Note: the PDK is modified. The flow below ran on ASAP7 with modified .lib files, in which the cells' delays, pin capacitances and power were randomly rescaled. The results are therefore not those of the original ASAP7. The other PDK files (.lef, .gds, wire RC) are unchanged.

[config.mk]
export PLATFORM = asap7
export DESIGN_NAME = ex_mem_stage
export DESIGN_NICKNAME = d
export VERILOG_FILES = /design/src/rtl/ex_mem_stage.sv
export SDC_FILE = /design/constraint.sdc
export NUM_CORES = 1
export LEC_CHECK = 0
export ABC_AREA = 1
export BC_NLDM_LIB_FILES = /design/modified/asap7sc7p5t_AO_RVT_FF_nldm_211120.lib /design/modified/asap7sc7p5t_INVBUF_RVT_FF_nldm_220122.lib /design/modified/asap7sc7p5t_OA_RVT_FF_nldm_211120.lib /design/modified/asap7sc7p5t_SIMPLE_RVT_FF_nldm_211120.lib /design/modified/asap7sc7p5t_SEQ_RVT_FF_nldm_220123.lib
export BUFFER_PORTS_ARGS = -buffer_cell BUFx2_ASAP7_75t_R
export CAP_MARGIN = 10
export CORE_ASPECT_RATIO = 0.9
export CORE_MARGIN = 1
export CORE_UTILIZATION = 30
export CORNER = BC
export CTS_CLUSTER_DIAMETER = 5
export DETAILED_ROUTE_END_ITERATION = 12
export GPL_TIMING_DRIVEN = 0
export SLEW_MARGIN = 20
export SYNTH_ARGS = -nofsm -noshare
export SYNTH_HDL_FRONTEND = slang
export SYNTH_SLANG_ARGS = --single-unit
[constraint.sdc]
# times in ps, capacitances in fF
create_clock -name clk_i -period 300 [get_ports clk_i]
set_input_delay 75 -clock clk_i [delete_from_list [all_inputs] [get_ports clk_i]]
set_output_delay 75 -clock clk_i [all_outputs]
set_load 10 [all_outputs]
[src/rtl/ex_mem_stage.sv]
// EX->MEM pipeline register stage with overflow trap capture and valid/ready flow control.
// Define EX_MEM_SKID_EN for a two-entry head+skid buffer with a registered up_ready_o.
module ex_mem_stage #(
    parameter int unsigned DAT_WIDTH  = 32,
    parameter int unsigned REG_ADDR_W = 5
) (
    input  logic                  clk_i,
    input  logic                  rst_n_i,
    input  logic                  flush_i,
    input  logic                  up_valid_i,
    output logic                  up_ready_o,
    input  logic [DAT_WIDTH-1:0]  alu_out_i,
    input  logic                  alu_of_i,
    input  logic                  ovf_chk_i,
    input  logic                  wr_en_i,
    input  logic [REG_ADDR_W-1:0] wr_addr_i,
    input  logic [1:0]            mem_op_i,
    input  logic [DAT_WIDTH-1:0]  store_dat_i,
    input  logic [DAT_WIDTH-1:0]  pc_i,
    output logic                  dn_valid_o,
    input  logic                  dn_ready_i,
    output logic [DAT_WIDTH-1:0]  alu_out_o,
    output logic [DAT_WIDTH-1:0]  store_dat_o,
    output logic [DAT_WIDTH-1:0]  pc_o,
    output logic                  wr_en_o,
    output logic [REG_ADDR_W-1:0] wr_addr_o,
    output logic [1:0]            mem_op_o,
    output logic                  exc_o,
    output logic [DAT_WIDTH-1:0]  exc_pc_o
);

    typedef struct packed {
        logic [DAT_WIDTH-1:0]  alu;
        logic [DAT_WIDTH-1:0]  sdat;
        logic [DAT_WIDTH-1:0]  pc;
        logic                  wr_en;
        logic [REG_ADDR_W-1:0] wr_addr;
        logic [1:0]            mem_op;
        logic                  exc;
    } entry_t;

    logic   trap;
    logic   up_fire;
    logic   dn_fire;
    entry_t in_e;
    entry_t head_q, head_n;
    logic   head_v_q, head_v_n;

`ifdef EX_MEM_SKID_EN
    entry_t skid_q, skid_n;
    logic   skid_v_q, skid_v_n;
    logic   ready_q;

    assign up_ready_o = ready_q;
`else
    assign up_ready_o = !head_v_q || dn_ready_i;
`endif

    assign trap    = alu_of_i && ovf_chk_i;
    assign up_fire = up_valid_i && up_ready_o;
    assign dn_fire = head_v_q && dn_ready_i;

    // Trapping instructions must not write back or touch memory.
    always_comb begin
        in_e.alu     = alu_out_i;
        in_e.sdat    = store_dat_i;
        in_e.pc      = pc_i;
        in_e.wr_en   = wr_en_i && !trap;
        in_e.wr_addr = wr_addr_i;
        in_e.mem_op  = (trap || mem_op_i == 2'b11) ? 2'b00 : mem_op_i;
        in_e.exc     = trap;
    end

    always_comb begin
        head_n   = head_q;
        head_v_n = head_v_q;
`ifdef EX_MEM_SKID_EN
        skid_n   = skid_q;
        skid_v_n = skid_v_q;
        if (dn_fire) begin
            if (skid_v_q) begin
                head_n   = skid_q;
                skid_v_n = 1'b0;
            end else begin
                head_v_n = 1'b0;
            end
        end
        if (up_fire) begin
            if (!head_v_n) begin
                head_n   = in_e;
                head_v_n = 1'b1;
            end else begin
                skid_n   = in_e;
                skid_v_n = 1'b1;
            end
        end
        if (flush_i) begin
            head_v_n = 1'b0;
            skid_v_n = 1'b0;
        end
`else
        if (dn_fire) begin
            head_v_n = 1'b0;
        end
        if (up_fire) begin
            head_n   = in_e;
            head_v_n = 1'b1;
        end
        if (flush_i) begin
            head_v_n = 1'b0;
        end
`endif
    end

    always_ff @(posedge clk_i or negedge rst_n_i) begin
        if (!rst_n_i) begin
            head_q   <= '0;
            head_v_q <= 1'b0;
            exc_o    <= 1'b0;
            exc_pc_o <= '0;
`ifdef EX_MEM_SKID_EN
            skid_q   <= '0;
            skid_v_q <= 1'b0;
            ready_q  <= 1'b1;
`endif
        end else begin
            head_q   <= head_n;
            head_v_q <= head_v_n;
            // The exception pulse follows the transfer even when a flush lands the same cycle.
            exc_o    <= dn_fire && head_q.exc;
            if (dn_fire && head_q.exc) begin
                exc_pc_o <= head_q.pc;
            end
`ifdef EX_MEM_SKID_EN
            skid_q   <= skid_n;
            skid_v_q <= skid_v_n;
            ready_q  <= !skid_v_n;
`endif
        end
    end

    assign dn_valid_o  = head_v_q;
    assign alu_out_o   = head_q.alu;
    assign store_dat_o = head_q.sdat;
    assign pc_o        = head_q.pc;
    assign wr_en_o     = head_q.wr_en;
    assign wr_addr_o   = head_q.wr_addr;
    assign mem_op_o    = head_q.mem_op;

endmodule

[asap7_excerpts/config.mk]
# From asap7/config.mk (excerpt)
# A value set with ?= is a default, which the design's own settings replace.
export DONT_USE_CELLS          = *x1p*_ASAP7* *xp*_ASAP7*
export DONT_USE_CELLS          += SDF* ICG*
export PLACE_DENSITY ?= 0.60
export MIN_ROUTING_LAYER       ?= M2
export MIN_CLK_ROUTING_LAYER   ?= M4
export MAX_ROUTING_LAYER       ?= M7
[asap7_excerpts/tech.lef]
# From asap7/lef/asap7_tech_1x_201209.lef (excerpt)
LAYER M2
  TYPE ROUTING ;
  DIRECTION HORIZONTAL ;
  WIDTH 0.018 ;
  PITCH 0.045 0.036 ;
END M2
LAYER M3
  TYPE ROUTING ;
  DIRECTION VERTICAL ;
  PITCH 0.036 ;
  WIDTH 0.018 ;
END M3
LAYER M4
  TYPE ROUTING ;
  DIRECTION HORIZONTAL ;
  PITCH 0.048 ;
  WIDTH 0.024 ;
END M4
LAYER M5
  TYPE ROUTING ;
  DIRECTION VERTICAL ;
  PITCH 0.048 ;
  WIDTH 0.024 ;
END M5
LAYER M6
  TYPE ROUTING ;
  DIRECTION HORIZONTAL ;
  PITCH 0.064 ;
  WIDTH 0.032 ;
END M6
LAYER M7
  TYPE ROUTING ;
  DIRECTION VERTICAL ;
  PITCH 0.064 ;
  WIDTH 0.032 ;
  TYPE ROUTING ;
  DIRECTION VERTICAL ;
END M7
# From asap7/lef/asap7sc7p5t_28_R_1x_220121a.lef (excerpt)
SITE asap7sc7p5t
  CLASS CORE ;
  SIZE 0.054 BY 0.270 ;
END asap7sc7p5t
[asap7_excerpts/setRC.tcl]
# From asap7/setRC.tcl (excerpt)
# Resistance in kohm and capacitance in fF, per um of wire. Final timing uses extracted values instead.
set_layer_rc -layer M2 -resistance 4.62311E-02 -capacitance 1.84542E-01
set_layer_rc -layer M3 -resistance 3.63251E-02 -capacitance 1.53955E-01
set_layer_rc -layer M4 -resistance 2.03083E-02 -capacitance 1.89434E-01
set_layer_rc -layer M5 -resistance 1.93005E-02 -capacitance 1.71593E-01
set_layer_rc -layer M6 -resistance 1.18619E-02 -capacitance 1.76146E-01
set_layer_rc -layer M7 -resistance 1.25311E-02 -capacitance 1.47030E-01
set_wire_rc -signal -resistance 3.23151E-02 -capacitance 1.73323E-01
set_wire_rc -clock -resistance 5.13971E-02 -capacitance 1.44549E-01
[asap7_excerpts/modified/cells.lib]
/* modified .lib: these are not the original PDK's values */
/* Excerpt of the modified library that the flow read. Cells: for some kinds of gate, the type with
   the most total area after synthesis of the first run. Some cells of the worst setup path after
   synthesis of the first run are included. Delay tables are given for some arcs of that path, cut
   to the rows and columns near its slews and loads. The other tables are samples, cut to their
   first index points. All files have the units and conditions of the first. Everything else is left
   out. */
/* /design/modified/asap7sc7p5t_AO_RVT_FF_nldm_211120.lib (modified) */
library (asap7sc7p5t_AO_RVT_FF_nldm_211120) {
  delay_model : table_lookup;
  capacitive_load_unit (1,ff);
  leakage_power_unit : "1pW";
  time_unit : "1ps";
  voltage_unit : "1V";
  nom_voltage : 0.77;
  lu_table_template (delay_template_7x7_x1) {
    variable_1 : input_net_transition;
    variable_2 : total_output_net_capacitance;
  }
  power_lut_template (power_template_7x7_x1) {
    variable_1 : input_transition_time;
    variable_2 : total_output_net_capacitance;
  }
  cell (AOI21x1_ASAP7_75t_R) {
    area : 0.11664;
    leakage_power () {
      value : 71.9054;
    }
    pin (Y) {
      direction : output;
      function : "(!A1 * !B) + (!A2 * !B)";
      max_capacitance : 23.04;
      timing () {
        related_pin : "A2";
        timing_sense : negative_unate;
        timing_type : combinational;
        cell_fall (delay_template_7x7_x1) {
          index_1 ("10, 20, 40, 80");
          index_2 ("0.36, 0.72, 1.44");
          values ( \
            "6.63856, 7.55275, 9.27868", \
            "7.93377, 9.00013, 10.9511", \
            "9.59977, 10.9301, 13.3865", \
            "11.5822, 13.2769, 16.4435" \
          );
        }
      }
      internal_power () {
        related_pin : "B";
        when : "(!A1 * !A2)";
        rise_power (power_template_7x7_x1) {
          index_1 ("5, 10");
          index_2 ("0.36, 0.72, 1.44");
          values ( \
            "0.47096, 0.477894, 0.4851", \
            "0.463034, 0.466881, 0.473667" \
          );
        }
      }
    }
    pin (A1) {
      direction : input;
      capacitance : 1.26459;
      rise_capacitance : 1.24775;
      fall_capacitance : 1.26459;
    }
    pin (A2) {
      direction : input;
      capacitance : 1.11157;
      rise_capacitance : 1.11062;
      fall_capacitance : 1.11157;
    }
    pin (B) {
      direction : input;
      capacitance : 1.26645;
      rise_capacitance : 1.26645;
      fall_capacitance : 1.26391;
    }
  }
}
/* /design/modified/asap7sc7p5t_INVBUF_RVT_FF_nldm_220122.lib (modified) */
library (asap7sc7p5t_INVBUF_RVT_FF_nldm_211120) {
  lu_table_template (delay_template_7x7_x1) {
    variable_1 : input_net_transition;
    variable_2 : total_output_net_capacitance;
  }
  power_lut_template (power_template_7x7_x1) {
    variable_1 : input_transition_time;
    variable_2 : total_output_net_capacitance;
  }
  cell (BUFx2_ASAP7_75t_R) {
    area : 0.0729;
    leakage_power () {
      value : 46.9684;
    }
    pin (Y) {
      direction : output;
      function : "A";
      max_capacitance : 92.16;
    }
    pin (A) {
      direction : input;
      capacitance : 0.698221;
      rise_capacitance : 0.698221;
      fall_capacitance : 0.697814;
    }
  }
  cell (BUFx3_ASAP7_75t_R) {
    area : 0.08748;
    pin (Y) {
      direction : output;
      function : "A";
      max_capacitance : 92.16;
      timing () {
        related_pin : "A";
        timing_sense : positive_unate;
        timing_type : combinational;
        cell_rise (delay_template_7x7_x1) {
          index_1 ("20, 40");
          index_2 ("5.76, 11.52");
          values ( \
            "26.7167, 33.6126", \
            "31.5193, 38.5361" \
          );
        }
      }
    }
    pin (A) {
      direction : input;
      capacitance : 0.839151;
      rise_capacitance : 0.838973;
      fall_capacitance : 0.839151;
    }
  }
  cell (INVx1_ASAP7_75t_R) {
    area : 0.04374;
    leakage_power () {
      value : 24.7883;
    }
    pin (Y) {
      direction : output;
      function : "!A";
      max_capacitance : 46.08;
      timing () {
        related_pin : "A";
        timing_sense : negative_unate;
        timing_type : combinational;
        cell_rise (delay_template_7x7_x1) {
          index_1 ("40, 80");
          index_2 ("5.76, 11.52");
          values ( \
            "54.4833, 81.6676", \
            "73.3419, 106.254" \
          );
        }
      }
      internal_power () {
        related_pin : "A";
        rise_power (power_template_7x7_x1) {
          index_1 ("5, 10");
          index_2 ("0.72, 1.44, 2.88");
          values ( \
            "0.179531, 0.1849, 0.189306", \
            "0.172858, 0.176089, 0.17936" \
          );
        }
      }
    }
    pin (A) {
      direction : input;
      capacitance : 0.74525;
      rise_capacitance : 0.745209;
      fall_capacitance : 0.74525;
    }
  }
}
/* /design/modified/asap7sc7p5t_OA_RVT_FF_nldm_211120.lib (modified) */
library (asap7sc7p5t_OA_RVT_FF_nldm_211120) {
  lu_table_template (delay_template_7x7_x1) {
    variable_1 : input_net_transition;
    variable_2 : total_output_net_capacitance;
  }
  cell (OAI21x1_ASAP7_75t_R) {
    area : 0.11664;
    leakage_power () {
      value : 45.7873;
    }
    pin (Y) {
      direction : output;
      function : "(!A1 * !A2) + (!B)";
      max_capacitance : 46.08;
      timing () {
        related_pin : "A1";
        timing_sense : negative_unate;
        timing_type : combinational;
        cell_rise (delay_template_7x7_x1) {
          index_1 ("5, 10, 20");
          index_2 ("0.72, 1.44, 2.88");
          values ( \
            "10.3688, 12.9745, 18.0159", \
            "12.4161, 14.9809, 20.0378", \
            "15.833, 19.0053, 24.4222" \
          );
        }
      }
    }
    pin (A1) {
      direction : input;
      capacitance : 1.20203;
      rise_capacitance : 1.20203;
      fall_capacitance : 1.18817;
    }
    pin (A2) {
      direction : input;
      capacitance : 1.04655;
      rise_capacitance : 1.04528;
      fall_capacitance : 1.04655;
    }
    pin (B) {
      direction : input;
      capacitance : 1.33752;
      rise_capacitance : 1.33692;
      fall_capacitance : 1.33752;
    }
  }
}
/* /design/modified/asap7sc7p5t_SIMPLE_RVT_FF_nldm_211120.lib (modified) */
library (asap7sc7p5t_SIMPLE_RVT_FF_nldm_250407) {
  lu_table_template (delay_template_7x7) {
    variable_1 : input_net_transition;
    variable_2 : total_output_net_capacitance;
  }
  cell (AND2x2_ASAP7_75t_R) {
    area : 0.08748;
    cell_leakage_power : 79.5089;
    leakage_power () {
      value : 79.5089;
    }
    pin (Y) {
      direction : output;
      function : "(A * B)";
      max_capacitance : 92.16;
      timing () {
        related_pin : "A";
        timing_sense : positive_unate;
        timing_type : combinational;
        cell_rise (delay_template_7x7) {
          index_1 ("80, 160");
          index_2 ("1.44, 2.88, 5.76");
          values ( \
            "24.4491, 27.236, 31.9381", \
            "28.5552, 31.5286, 36.3652" \
          );
        }
      }
    }
    pin (A) {
      direction : input;
      capacitance : 0.576838;
      rise_capacitance : 0.576838;
      fall_capacitance : 0.565321;
    }
    pin (B) {
      direction : input;
      capacitance : 0.588551;
      rise_capacitance : 0.587662;
      fall_capacitance : 0.588551;
    }
  }
  cell (NAND2x1_ASAP7_75t_R) {
    area : 0.08748;
    cell_leakage_power : 48.9253;
    leakage_power () {
      value : 48.9253;
    }
    pin (Y) {
      direction : output;
      function : "(!A) + (!B)";
      max_capacitance : 46.08;
      timing () {
        related_pin : "A";
        timing_sense : negative_unate;
        timing_type : combinational;
        cell_rise (delay_template_7x7) {
          index_1 ("5, 10, 20");
          index_2 ("0.72, 1.44");
          values ( \
            "12.9507, 16.2945", \
            "15.6879, 19.0517", \
            "20.5315, 24.5338" \
          );
        }
      }
    }
    pin (A) {
      direction : input;
      capacitance : 0.906343;
      rise_capacitance : 0.906343;
      fall_capacitance : 0.87806;
    }
    pin (B) {
      direction : input;
      capacitance : 0.907662;
      rise_capacitance : 0.90631;
      fall_capacitance : 0.907662;
    }
  }
  cell (OR2x2_ASAP7_75t_R) {
    area : 0.08748;
    cell_leakage_power : 58.7395;
    leakage_power () {
      value : 58.7395;
    }
    pin (Y) {
      direction : output;
      function : "(A) + (B)";
      max_capacitance : 92.16;
      timing () {
        related_pin : "A";
        timing_sense : positive_unate;
        timing_type : combinational;
        cell_rise (delay_template_7x7) {
          index_1 ("5, 10, 20");
          index_2 ("1.44, 2.88, 5.76");
          values ( \
            "17.2833, 20.1332, 25.1572", \
            "19.1717, 22.0143, 27.0476", \
            "22.7309, 25.5734, 30.5934" \
          );
        }
      }
    }
    pin (A) {
      direction : input;
      capacitance : 0.643013;
      rise_capacitance : 0.628892;
      fall_capacitance : 0.643013;
    }
    pin (B) {
      direction : input;
      capacitance : 0.640687;
      rise_capacitance : 0.640687;
      fall_capacitance : 0.640048;
    }
  }
  cell (TIEHIx1_ASAP7_75t_R) {
    area : 0.04374;
    cell_leakage_power : 0.553501;
    leakage_power () {
      value : 0.553501;
    }
    pin (H) {
      direction : output;
      function : "1";
    }
  }
}
/* /design/modified/asap7sc7p5t_SEQ_RVT_FF_nldm_220123.lib (modified) */
library (asap7sc7p5t_SEQ_RVT_FF_nldm_220123) {
  lu_table_template (delay_template_7x7) {
    variable_1 : input_net_transition;
    variable_2 : total_output_net_capacitance;
  }
  power_lut_template (passive_power_template_7x1) {
    variable_1 : input_transition_time;
  }
  cell (DFFASRHQNx1_ASAP7_75t_R) {
    area : 0.37908;
    leakage_power () {
      value : 131.563;
    }
    pin (QN) {
      direction : output;
      function : "IQN";
      max_capacitance : 46.08;
      timing () {
        related_pin : "CLK";
        timing_sense : non_unate;
        timing_type : rising_edge;
        cell_fall (delay_template_7x7) {
          index_1 ("5, 10, 20");
          index_2 ("0.72, 1.44, 2.88");
          values ( \
            "59.1663, 65.5139, 75.7457", \
            "61.6485, 68.0042, 78.2371", \
            "66.188, 72.5337, 82.7805" \
          );
        }
      }
    }
    pin (CLK) {
      direction : input;
      capacitance : 0.588688;
      rise_capacitance : 0.588688;
      fall_capacitance : 0.588461;
      internal_power () {
        when : "(!D * !RESETN * !SETN * !QN)";
        rise_power (passive_power_template_7x1) {
          index_1 ("5, 10, 20");
          values ( \
            "0.29436, 0.290101, 0.285975" \
          );
        }
      }
    }
    pin (D) {
      direction : input;
      capacitance : 0.729412;
      rise_capacitance : 0.729412;
      fall_capacitance : 0.725998;
    }
    pin (RESETN) {
      direction : input;
      capacitance : 0.939404;
      rise_capacitance : 0.939404;
      fall_capacitance : 0.936355;
    }
    pin (SETN) {
      direction : input;
      capacitance : 1.36242;
      rise_capacitance : 1.35967;
      fall_capacitance : 1.36242;
    }
    ff (IQN,IQNN) {
      clear : "!SETN";
      clocked_on : "CLK";
      next_state : "!D";
      preset : "!RESETN";
    }
  }
}
(results with the modified .lib)
# ---- Word level (Yosys, flattened, before mapping)
# Cells that the tools add are included.
dict set report totals {
  inputBits 111
  reg_bits 139
  out_inout_bits 139
  wordCells 25
}
dict set report classes {
  muxes 4
  n_eq_ne 1
  n_reduce_logical 10
}
# cell n
set op_table {}
lappend op_table {{logical AND 1 bit} 5}
lappend op_table {{2-to-1 mux 1 bit} 3}
lappend op_table {{nonzero test 3 bit} 1}
lappend op_table {{equality test 2 bit, second input constant} 1}
lappend op_table {{logical NOT 1 bit} 2}
lappend op_table {{logical OR 1 bit} 2}
lappend op_table {{2-to-1 mux 2 bit} 1}

# ---- Longest topological paths before layout
# Gate-level depths: netlist of the first run.
dict set report logic_depth {
  word_depth 5
  depth_mapped 5
  depth_no_buf 4
}

# ---- Worst setup path before layout of the first run
# No wires, ideal clock.
dict set report synth_path {
  kind {reg-to-reg}
  from {register head_v_q, in the netlist dn_valid_o}
  to {register exc_pc_o[10]}
  t_arrival_ps 244.4
  slack_ps 30.4
  stages_incl_launch_ff 6
  required_ps 274.8
  path_buffers 1
  period_less_slack_ps 269.6
  setup_ps 25.2
  path_cell_list {DFFASRHQNx1 -> INVx1 -> AND2x2 -> BUFx3 -> AOI21x1 -> AOI21x1}
}
dict set report synth_via {
  elab_chain_cells 2
}
# item line
set synth_rtl {}
lappend synth_rtl {{from (decl)} 47} ;# logic head_v_q, head_v_n;
lappend synth_rtl {{from (signal assigned)} 128} ;# head_v_q <= head_v_n;
lappend synth_rtl {{logical AND 1 bit} 61} ;# assign dn_fire = head_v_q && dn_ready_i;
lappend synth_rtl {{logical AND 1 bit} 131} ;# if (dn_fire && head_q.exc) begin
lappend synth_rtl {{to (signal assigned)} 132} ;# exc_pc_o <= head_q.pc;
lappend synth_rtl {{to (decl)} 29} ;# output logic [DAT_WIDTH-1:0] exc_pc_o
# Every way passes these cells.
# A chain may end at the register's enable or synchronous reset.

# ---- Worst setup path after layout of the first run
dict set report layout_path {
  from {register head_v_q, in the netlist dn_valid_o}
  to {output port up_ready_o}
}
dict set report layout_via {
  elab_chain_cells 2
}
# item line
set layout_rtl {}
lappend layout_rtl {{logical NOT 1 bit} 56} ;# assign up_ready_o = !head_v_q || dn_ready_i;
lappend layout_rtl {{logical OR 1 bit} 56}
lappend layout_rtl {{to (decl)} 11} ;# output logic up_ready_o,
# Every way passes these cells.

# ---- Cells and area after synthesis of the first run, for the excerpt's cell types
# cell n area_um2
set synth_cell_usage {}
lappend synth_cell_usage {DFFASRHQNx1 139 52.692}
lappend synth_cell_usage {AOI21x1 169 19.712}
lappend synth_cell_usage {INVx1 243 10.629}
lappend synth_cell_usage {AND2x2 103 9.010}
lappend synth_cell_usage {BUFx2 120 8.748}
lappend synth_cell_usage {BUFx3 8 0.700}
lappend synth_cell_usage {NAND2x1 3 0.262}
lappend synth_cell_usage {OAI21x1 2 0.233}
lappend synth_cell_usage {OR2x2 1 0.087}
lappend synth_cell_usage {TIEHIx1 1 0.044}
lappend synth_cell_usage {{types not in the excerpt (6)} 14 1.648}
lappend synth_cell_usage {total 803 103.766}

# ---- Cell delays on the worst setup path before layout of the first run
# No wires, ideal clock.
dict set report synth_path_start {
  kind {reg-to-reg}
  launch_clk_at_ps 0.0
}
# cell arc edges in_slew_ps output_load_fF cell_delay_ps out_arrival_ps
set synth_arcs {}
lappend synth_arcs {DFFASRHQNx1 {CLK to QN} {rise to fall} 0.0 2.58 71.1 71.1}
lappend synth_arcs {INVx1 {A to Y} {fall to rise} 40.8 11.24 80.9 152.0}
lappend synth_arcs {AND2x2 {A to Y} {rise to rise} 127.1 4.74 32.8 184.8}
lappend synth_arcs {BUFx3 {A to Y} {rise to rise} 20.9 11.11 33.3 218.1}
lappend synth_arcs {AOI21x1 {A2 to Y} {rise to fall} 33.1 1.26 12.0 230.1}
lappend synth_arcs {AOI21x1 {B to Y} {fall to rise} 30.0 0.73 14.3 244.4}
dict set report synth_capture {
  t_arrival_ps 244.4
  required_ps 274.8
  slack_ps 30.4
}

(results with the modified .lib)
==> metrics.txt, run 1 <==
result of the run=finished with violations; failing checks=negative setup slack; capture endpoint of the worst hold path=mem_op_o[1]; share of final-layout standard cells stronger than drive strength 1=0.537; most used cells in the layout excluding fill and tap cells=BUFx2 (234), AOI21x1 (169), INVx1 (144); Hold WS=6.52 ps; R2R Path End=store_dat_o[29]; Arrival @ worst endpoint=233 ps; worst setup margin=-8.46 ps; starting density of the core=0.302; worst setup path class=register to primary output; average wire per cell in the routed design=1.77 um; Layout area overhead=50.5%; maximum clock skew at final layout=6.37 ps; CTS max path bufs=2; Max Fclk=3.24 GHz; launching element type of the critical path=register; die area=424 sq um; library cells used by synthesis=16; Root Buffer=BUFx4; Avg Vias per Cell=5.45; depth of the most critical reg-to-reg path=6; number of input and output port buffers inserted=249; number of buffers created by CTS=17; power density over the cells=21,200 mW/mm^2; initial detailed-routing violation count=130; final non-filler cell area=156 sq um; Detailed Routing Iterations Pass 1=4; sequential element share of the synthesized area=0.508; clock latency reported for the late side of the worst-skew pair=92 ps; Clock transition at path regs=18 ps; Finish-stage setup viols=7; relative max-transition margin=0.381; Cell Area, Synth=104 sq um; highest net fanout along the worst path=3; final RePlAce weighted congestion=0.546; number of storage elements in the synthesis netlist=139; total via count after detailed routing=7,779; Detailed Route WL=2530 um; DRT M2 WL=957 um; largest net degree at the start of global routing=56; via count of the first global-routing pass=7,816; static leakage=57.4 nW; die boundary height=19.6 um; required time of the critical path=225 ps; worst slack, placed=13.7 ps; VDD IR-drop max=6.77 mV; post-route antenna net violation count=0; DRC viols=0; Avg Inst Size Synth=0.129 sq um; Maximum Capacitance Violations=0; overall power after layout=0.00331 W; fill cell total of the finished layout=1,774; worst min path class=input port to register; number of placement rows=65; RSZ-0062 raised after global routing=yes; I/O pin cnt=250; number of slew-limit violations in the final report=0; final number of hold-violating endpoints=0; first-pass GRT wire length=4000 um; M4 WL=236 um; number of nets at the end of the flow=1,396; number of warnings issued by yosys=1; startpoint of the worst hold path=alu_of_i; Worst Hold Depth=3; amount of wire on M3 after detailed routing=1180 um; CTS tree=done; time the worst path needs with I/O delays and setup=308 ps; worst r2r src=dn_valid_o; commonest non-fill, non-tap cell in the layout=BUFx2; All-Layer GR Usage=0.0755; placeable core area=343 sq um; kind of capture point of the worst setup path=primary output; die outline width=21.6 um; Worst Tran Pin Value=198 ps; total overflow reported by the global router=0; clk sinks=139; Cell Area, Placed=133 sq um; Post-Synthesis Cells=803; diodes inserted=0; level count of the clock H-tree=4; DPL Wire Length=1840 um; minimum setup slack among reg-to-reg paths=11 ps; portion of the clock cycle consumed by the worst path in the final layout=1.03
timing repair:
action | CTS | global route
setup buffers | 34 | 36
pin swaps | 2 | 2
hold buffers | 107 | 1
resized for setup | 424 | 92
setup endpoints to repair | 138 | 198
endpoints found under the hold margin | 142 | 1
worst max-delay path, stage by stage, from the launching register on:
cell and delay (ps):
DFFASRHQNx1 83, OR2x2 33, BUFx6f 24
metrics by stage:
step	cells	utilization	setup TNS [ps]
finish	1428	0.455	-35.1
global route	1428	0.455	-599
CTS	1391	0.440	-176
detailed placement	1322	0.387	0
global placement	1320	0.384	-2954
floorplan	941	-	0
registers in the layout, indices dropped and copies added (netlist names):
register     flops
alu_out_o       32
exc_pc_o        32
pc_o            32
store_dat_o     32
wr_addr_o        5
mem_op_o         2
dn_valid_o       1
exc_o            1
head_q           1
wr_en_o          1
kinds of logic after synthesis:
family	Yosys count	synth area share
other	1	0.000422
flip-flops	139	0.508
AND/OR/NAND/NOR	108	0.0910
AO/OA/AOI/OAI	175	0.197
buffers and inverters	380	0.203
worst max path at each step:
| stage | startpoint | endpoint | slack [ps] | cells past startpoint |
|---|---|---|---|---|
| floorplan | dn_valid_o | exc_pc_o[10] | 30 | 5 |
| global placement | rst_n_i | store_dat_o[18] | -36 | 1 |
| detailed placement | dn_ready_i | pc_o[15] | 14 | 6 |
| CTS | pc_o[7] | pc_o[7] | -16 | 2 |
| global route | dn_valid_o | up_ready_o | -18 | 2 |
| finish | dn_valid_o | up_ready_o | -8 | 2 |
power by group:
group / switching [W] / leakage (nW) / total (W) / internal [W]
clock network: 0.000335 / 2.83 / 0.00104 / 0.000703
registers: 0.0000775 / 11.7 / 0.000744 / 0.000666
logic: 0.000768 / 42.9 / 0.00153 / 0.000758
per-layer routing:
metal,global-route usage,part of all wire,up-vias
M1,-,-,3042
M2,0.162,0.38,4123
M3,0.146,0.47,444
M4,0.0317,0.093,170
M5,0.0314,0.061,0
M6,0,0,0
M7,0,0,-
synth_stat cells (all sizes together):
library cell	n	area, sq um
AND2	103	9.01
AND3	1	0.0875
AO21	2	0.175
AOI21	169	19.7
AOI211	2	0.350
BUF	136	10.4
DFFASRHQN	139	52.7
INV	244	10.7
NAND2	3	0.262
OAI21	2	0.233
OR2	1	0.0875
TIEHI	1	0.0437
area by class of cell:
cell class	count	area (sq um)	area share
tie cells	139	6.08	0.0389
clock buffers	25	4.90	0.0314
plain buffers	32	2.95	0.0189
repair buffers	429	43.1	0.276
flip-flops and latches	139	52.7	0.337
multi-input cells	283	29.9	0.192
clock inverters	7	0.598	0.00383
inverters	244	12.1	0.0778
well taps	130	3.79	0.0243
(Power assumes the default switching activity.)
==> inputs of run 2 (changes only) <==
--- a/config.mk
+++ b/config.mk
@@ -5,7 +5,6 @@
 export SDC_FILE = /design/constraint.sdc
 export NUM_CORES = 1
 export LEC_CHECK = 0
-export ABC_AREA = 1
 export BC_NLDM_LIB_FILES = /design/modified/asap7sc7p5t_AO_RVT_FF_nldm_211120.lib /design/modified/asap7sc7p5t_INVBUF_RVT_FF_nldm_220122.lib /design/modified/asap7sc7p5t_OA_RVT_FF_nldm_211120.lib /design/modified/asap7sc7p5t_SIMPLE_RVT_FF_nldm_211120.lib /design/modified/asap7sc7p5t_SEQ_RVT_FF_nldm_220123.lib
 export BUFFER_PORTS_ARGS = -buffer_cell BUFx2_ASAP7_75t_R
 export CAP_MARGIN = 10
(results with the modified .lib)
==> run 2 against run 1 <==
Net effect:
- the flow still finishes with violations (negative setup slack)
- hold slack lost 1.4 ps
- core utilization grew 1.1 points
- sequential power shrank 3.5%
- area after synthesis shrank 7.2%
- register-to-register slack is essentially flat
- sequential share of layout area grew 2.1 points
- die area shrank 6.5%
- cell count shrank 6.6%
- total power shrank 6.7%
- global-route usage grew 0.22 points
- first-iteration DRC count grew 2.3%
- critical path type unchanged
- largest cell class unchanged
==> metrics.txt, run 2 <==
fin util=0.466; Layout area overhead=52.7%; worst setup margin=-30.9 ps; Detailed Route WL=2540 um; CTS max path bufs=2; number of storage elements in the synthesis netlist=139; critical path's slowest cell=DFFASRHQNx1; starting density of the core=0.305; DPL Wire Length=1810 um; launching element type of the critical path=register; leading post-synthesis cells by cell area=DFFASRHQNx1 (55%), BUFx2 (9.2%), AND2x2 (9.1%); die outline width=20.9 um; post-route antenna net violation count=0; static leakage=52.7 nW; Clock Power Share=0.296; TNS Setup=-292 ps; number of placement rows=62; reported net switching power=0.00115 W; critical path, cell by cell=BUFx3 -> OR2x2 -> BUFx6f; worst setup path class=register to primary output; time the worst path needs with I/O delays and setup=331 ps; Avg Vias per Cell=5.60; area share of the largest cell type after synthesis=0.547; first-pass GRT wire length=3790 um; fill cell total of the finished layout=1,632; worst min path class=input port to register; maximum clock skew at final layout=6.10 ps; Clock transition at path regs=19 ps; CP top delay family=flip-flops; portion of the clock cycle consumed by the worst path in the final layout=1.10; highest net fanout along the worst path=2; total overflow reported by the global router=0; die area=397 sq um; Hold WS=5.12 ps; DRC viols=0; library cells used by synthesis=18; share of final-layout standard cells stronger than drive strength 1=0.587; required time of the critical path=225 ps; most used cells in the layout excluding fill and tap cells=BUFx2 (220), BUFx3 (140), DFFASRHQNx1 (139), TIEHIx1 (139), BUFx6f (115); clock latency reported for the late side of the worst-skew pair=92 ps; largest net degree at the start of global routing=57; RSZ-0062 raised after global routing=yes; Buffers & Inverters on Critical Path=2; number of buffers created by CTS=17; number of warnings issued by yosys=1; placeable core area=315 sq um; diodes inserted=0; Root Buffer=BUFx4; failing checks=negative setup slack; Avg Inst Size Synth=0.137 sq um; Max Fclk=3.02 GHz; overall power after layout=0.00309 W; Post-Synthesis Cells=703; worst slack, placed=-16.3 ps; VDD IR-drop max=7.11 mV; number of nets at the end of the flow=1,308; number of input and output port buffers inserted=248; via count of the first global-routing pass=6,971; most area-hungry cell type in the Yosys netlist=DFFASRHQNx1; result of the run=finished with violations; Maximum Capacitance Violations=0; average wire per cell in the routed design=1.90 um; total via count after detailed routing=7,466; Net Sw Frac=0.371; Int Power=0.00194 W; die boundary height=19.0 um; Finish-stage setup viols=45; number of slew-limit violations in the final report=0; kind of capture point of the worst setup path=primary output; CTS tree=done; Arrival @ worst endpoint=256 ps; final number of hold-violating endpoints=0; maximum cell stage delay along the critical path=85 ps; final RePlAce weighted congestion=0.552; proportion of register bits with asynchronous set or reset after synthesis=1.00; Cell Area, Synth=96.3 sq um; I/O pin cnt=250; most frequently used cell type in the post-synthesis netlist=INVx1; primary flip-flop cell chosen by synthesis mapping=DFFASRHQNx1; power density over the cells=21,000 mW/mm^2; combinational share of power=0.472; clk sinks=139; top cells by instance count after synthesis=INVx1 (144), DFFASRHQNx1 (139), BUFx2 (121); power share of the sequential group=0.233; initial detailed-routing violation count=133; sequential element share of the synthesized area=0.547; All-Layer GR Usage=0.0777; Detailed Routing Iterations Pass 1=4; level count of the clock H-tree=4; commonest non-fill, non-tap cell in the layout=BUFx2; relative max-transition margin=0.324; Worst Tran Pin Value=216 ps
## run 2: cell count changes after synthesis, sizes merged, moves of 2 or more
| cell | delta |
|---|---|
| AND2 | -3 |
| AND4 | +34 |
| AO21 | +102 |
| AOI21 | -136 |
| AOI211 | -2 |
| BUF | +3 |
| INV | -100 |
| NAND2 | -2 |
| OA21 | +2 |
## run 2: area by class of cell
class	instances	area (sq um)	area share
Buffer	81	7.42	0.0505
Clock buffer	20	3.75	0.0255
Clock inverter	12	1.11	0.00754
Inverter	144	7.32	0.0498
Multi-Input combinational cell	280	26.4	0.180
Sequential cell	139	52.7	0.358
Tap cell	124	3.62	0.0246
Tie cell	139	6.08	0.0414
Timing Repair Buffer	395	38.6	0.263
## run 2: timing repair
item                                    4_1_cts  5_1_grt
setup buffers                                46        6
endpoints found under the setup margin      138      166
gates resized for setup                     418       52
hold endpoints to repair                     68       62
pin swaps                                     1        0
hold buffers                                 31       62
## run 2: power groups by stage
stage | clock network, W | registers, W | logic (W)
global route | 0.000950 | 0.000724 | 0.00149
detailed placement | 0 | 0.000734 | 0.00111
floorplan | 0 | 0.000724 | 0.000817
CTS | 0.000927 | 0.000711 | 0.00142
global placement | 0 | 0.000737 | 0.00110
finish | 0.000913 | 0.000718 | 0.00146
## run 2: final timing paths
check	startpoint	end	slack [ps]	depth (start not counted)
setup reg to reg	dn_valid_o	pc_o[15]	11	6
setup / recovery	dn_valid_o	up_ready_o	-31	3
hold reg to reg	exc_pc_o[30]	exc_pc_o[30]	64	1
hold / removal	pc_i[19]	pc_o[19]	5	3
min in group asynchronous	rst_n_i	exc_pc_o[19]	11	3
max in group asynchronous	rst_n_i	store_dat_o[17]	196	3
## run 2: kinds of logic after synthesis
logic type / Yosys count / share of synthesized area
AO/OA/AOI/OAI: 140 / 0.142
AND/OR/NAND/NOR: 140 / 0.132
flip-flops: 139 / 0.547
buffers and inverters: 283 / 0.178
other: 1 / 0.000454
## run 2: metal layers
metal	global-route usage	vias up	wire length (um)
M4	0.0394	144	276
M2	0.174	3963	963
M7	0	-	0
M1	-	2895	-
M3	0.140	464	1160
M6	0	0	0
M5	0.0323	0	139
## run 2: worst register-to-register path: cells and delay by family (launching register included)
| family | cells | stage delay [ps] |
|---|---|---|
| buffers and inverters | 4 | 122 |
| flip-flops | 1 | 85 |
| AO/OA/AOI/OAI | 2 | 57 |
## run 2: per-stage QoR
stage,instances,cell area [sq um]
after floorplan,841,102
after global placement,1213,124
after detailed placement,1215,125
after CTS,1267,141
after global routing,1334,147
final,1334,147
==> inputs of run 3 (changes only) <==
==> constraint.sdc (replaced) <==
# times in ps, capacitances in fF
create_clock -name clk_i -period 280 [get_ports clk_i]
set_input_delay 70 -clock clk_i [delete_from_list [all_inputs] [get_ports clk_i]]
set_output_delay 70 -clock clk_i [all_outputs]
set_load 10 [all_outputs]
(results with the modified .lib)
==> run 3 against run 2 <==
Net effect:
- the flow still finishes with violations (negative setup slack)
- clock-buffer cell count is the same
- global-route usage grew 0.23 points
- sequential power grew 7.1%
- critical path depth is the same
- first-iteration DRC count grew 17%
- die area is the same
- design area grew 8.8%
- cell count grew 4.9%
- combinational power grew 16%
- sequential cell count is the same
- clock skew is essentially flat
- sequential share of layout area shrank 2.9 points
- critical endpoint unchanged
==> metrics.txt, run 3 (synthesized netlist as in run 2, its figures left out) <==
depth of the most critical reg-to-reg path=9; Avg Vias per Cell=5.64; number of buffers created by CTS=17; starting density of the core=0.305; time the worst path needs with I/O delays and setup=325 ps; CTS max path bufs=2; VDD IR-drop max=7.67 mV; Max Fclk=3.07 GHz; die boundary height=19.0 um; average wire per cell in the routed design=1.95 um; relative max-transition margin=0.318; amount of wire on M3 after detailed routing=1260 um; static leakage=62.6 nW; Clock transition at path regs=19 ps; first element of the critical path=dn_valid_o; grt M3 use=0.151; worst slack, placed=-31.3 ps; clk sinks=139; Buffers & Inverters on Critical Path=2; result of the run=finished with violations; commonest non-fill, non-tap cell in the layout=BUFx2; Layout area overhead=66.1%; die outline width=20.9 um; critical path, cell by cell=BUFx3 -> OR2x2 -> BUFx6f; placeable core area=315 sq um; most used cells in the layout excluding fill and tap cells=BUFx2 (227), BUFx3 (165), DFFASRHQNx1 (139), TIEHIx1 (139), BUFx6f (134); M4 usage in global routing=0.0389; Detailed Route WL=2730 um; die area=397 sq um; number of nets at the end of the flow=1,373; failing checks=negative setup slack; largest net degree at the start of global routing=57; worst r2r src=dn_valid_o; final number of hold-violating endpoints=0; final RePlAce weighted congestion=0.552; number of placement rows=62; number of slew-limit violations in the final report=0; DRT M2 WL=1040 um; critical path's slowest cell=DFFASRHQNx1; CTS tree=done; minimum setup slack among reg-to-reg paths=-25 ps; maximum clock skew at final layout=6.13 ps; CP top delay family=flip-flops; Root Buffer=BUFx4; GRT Max-Usage Layer=M2; M4 WL=294 um; via count of the first global-routing pass=7,437; launching element type of the critical path=register; post-route antenna net violation count=0; worst min path class=input port to register; portion of the clock cycle consumed by the worst path in the final layout=1.16; worst setup path class=register to primary output; DRC viols=0; power density over the cells=21,600 mW/mm^2; total overflow reported by the global router=0; RSZ-0062 raised after global routing=yes; highest net fanout along the worst path=2; Arrival @ worst endpoint=255 ps; Finish-stage setup viols=242; overall power after layout=0.00345 W; Detailed Routing Iterations Pass 1=4; total via count after detailed routing=7,885; initial detailed-routing violation count=155; worst setup margin=-45.4 ps; capturing element of the worst setup path=up_ready_o; kind of capture point of the worst setup path=primary output; share of final-layout standard cells stronger than drive strength 1=0.603; I/O pin cnt=250; level count of the clock H-tree=4; diodes inserted=0; Maximum Capacitance Violations=0; All-Layer GR Usage=0.0800; M2 track demand over resource=0.179; DPL Wire Length=1810 um; clock latency reported for the late side of the worst-skew pair=91 ps; required time of the critical path=210 ps; Worst Tran Pin Value=218 ps; fin util=0.507; maximum cell stage delay along the critical path=85 ps; first-pass GRT wire length=3930 um; number of input and output port buffers inserted=248; Worst path depth=3; R2R Path End=alu_out_o[15]
==> run 3: changes by cell type in the layout (fill, tap and decap cells not counted), sizes merged <==
cell,before,now
BUF,496,561
==> run 3: through the flow <==
| stage | hold WS, ps | cell area (sq um) | TNS, ps | std cells |
|---|---|---|---|---|
| floorplan | 42.6 | 102 | 0 | 841 |
| global placement | 61.1 | 124 | -4965 | 1213 |
| detailed placement | 61.9 | 125 | -32.4 | 1215 |
| CTS | 0.670 | 149 | -2556 | 1367 |
| global route | 0.799 | 160 | -5803 | 1399 |
| finish | 5.65 | 160 | -3298 | 1399 |
==> run 3: worst min-delay path, cell delays in order <==
cell	delay [ps]
BUFx6f	15
AND4x1	24
AOI21x1	7
==> run 3: report_power, final <==
part	switching, W	internal [W]
sequential	0.0000773	0.000691
clock	0.000381	0.000598
combinational	0.000800	0.000901
==> run 3: what timing repair did <==
action,4_1_cts,5_1_grt
gates cloned,1,15
gates resized for setup,465,182
setup buffers,47,18
pin swaps,1,77
hold buffers,108,1
setup endpoints to repair,172,233
hold endpoints to repair,144,1
==> run 3: layout make-up <==
class | instances | area, sq um
Multi-Input combinational cell | 280 | 30.8
Clock buffer | 20 | 3.75
Inverter | 144 | 7.23
Buffer | 101 | 11.2
Sequential cell | 139 | 52.7
Clock inverter | 12 | 1.11
Tap cell | 124 | 3.62
Tie cell | 139 | 6.08
Fill cell | 1601 | 155
Timing Repair Buffer | 440 | 43.6
==> run 3: metal layers <==
metal | share of wire | vias up
M7 | 0 | -
M6 | 0 | 0
M5 | 0.047 | 0
M4 | 0.11 | 139
M3 | 0.46 | 502
M2 | 0.38 | 4219
M1 | - | 3025
==> run 3: how the worst min path moves through the flow <==
stage,cells past startpoint,slack [ps],start,end
floorplan,0,43,rst_n_i,alu_out_o[0]
global placement,1,61,exc_pc_o[9],exc_pc_o[9]
detailed placement,1,62,exc_pc_o[23],exc_pc_o[23]
CTS,3,0.7,dn_ready_i,exc_pc_o[0]
global route,3,0.8,pc_i[16],pc_o[16]
finish,3,6,dn_ready_i,exc_pc_o[31]
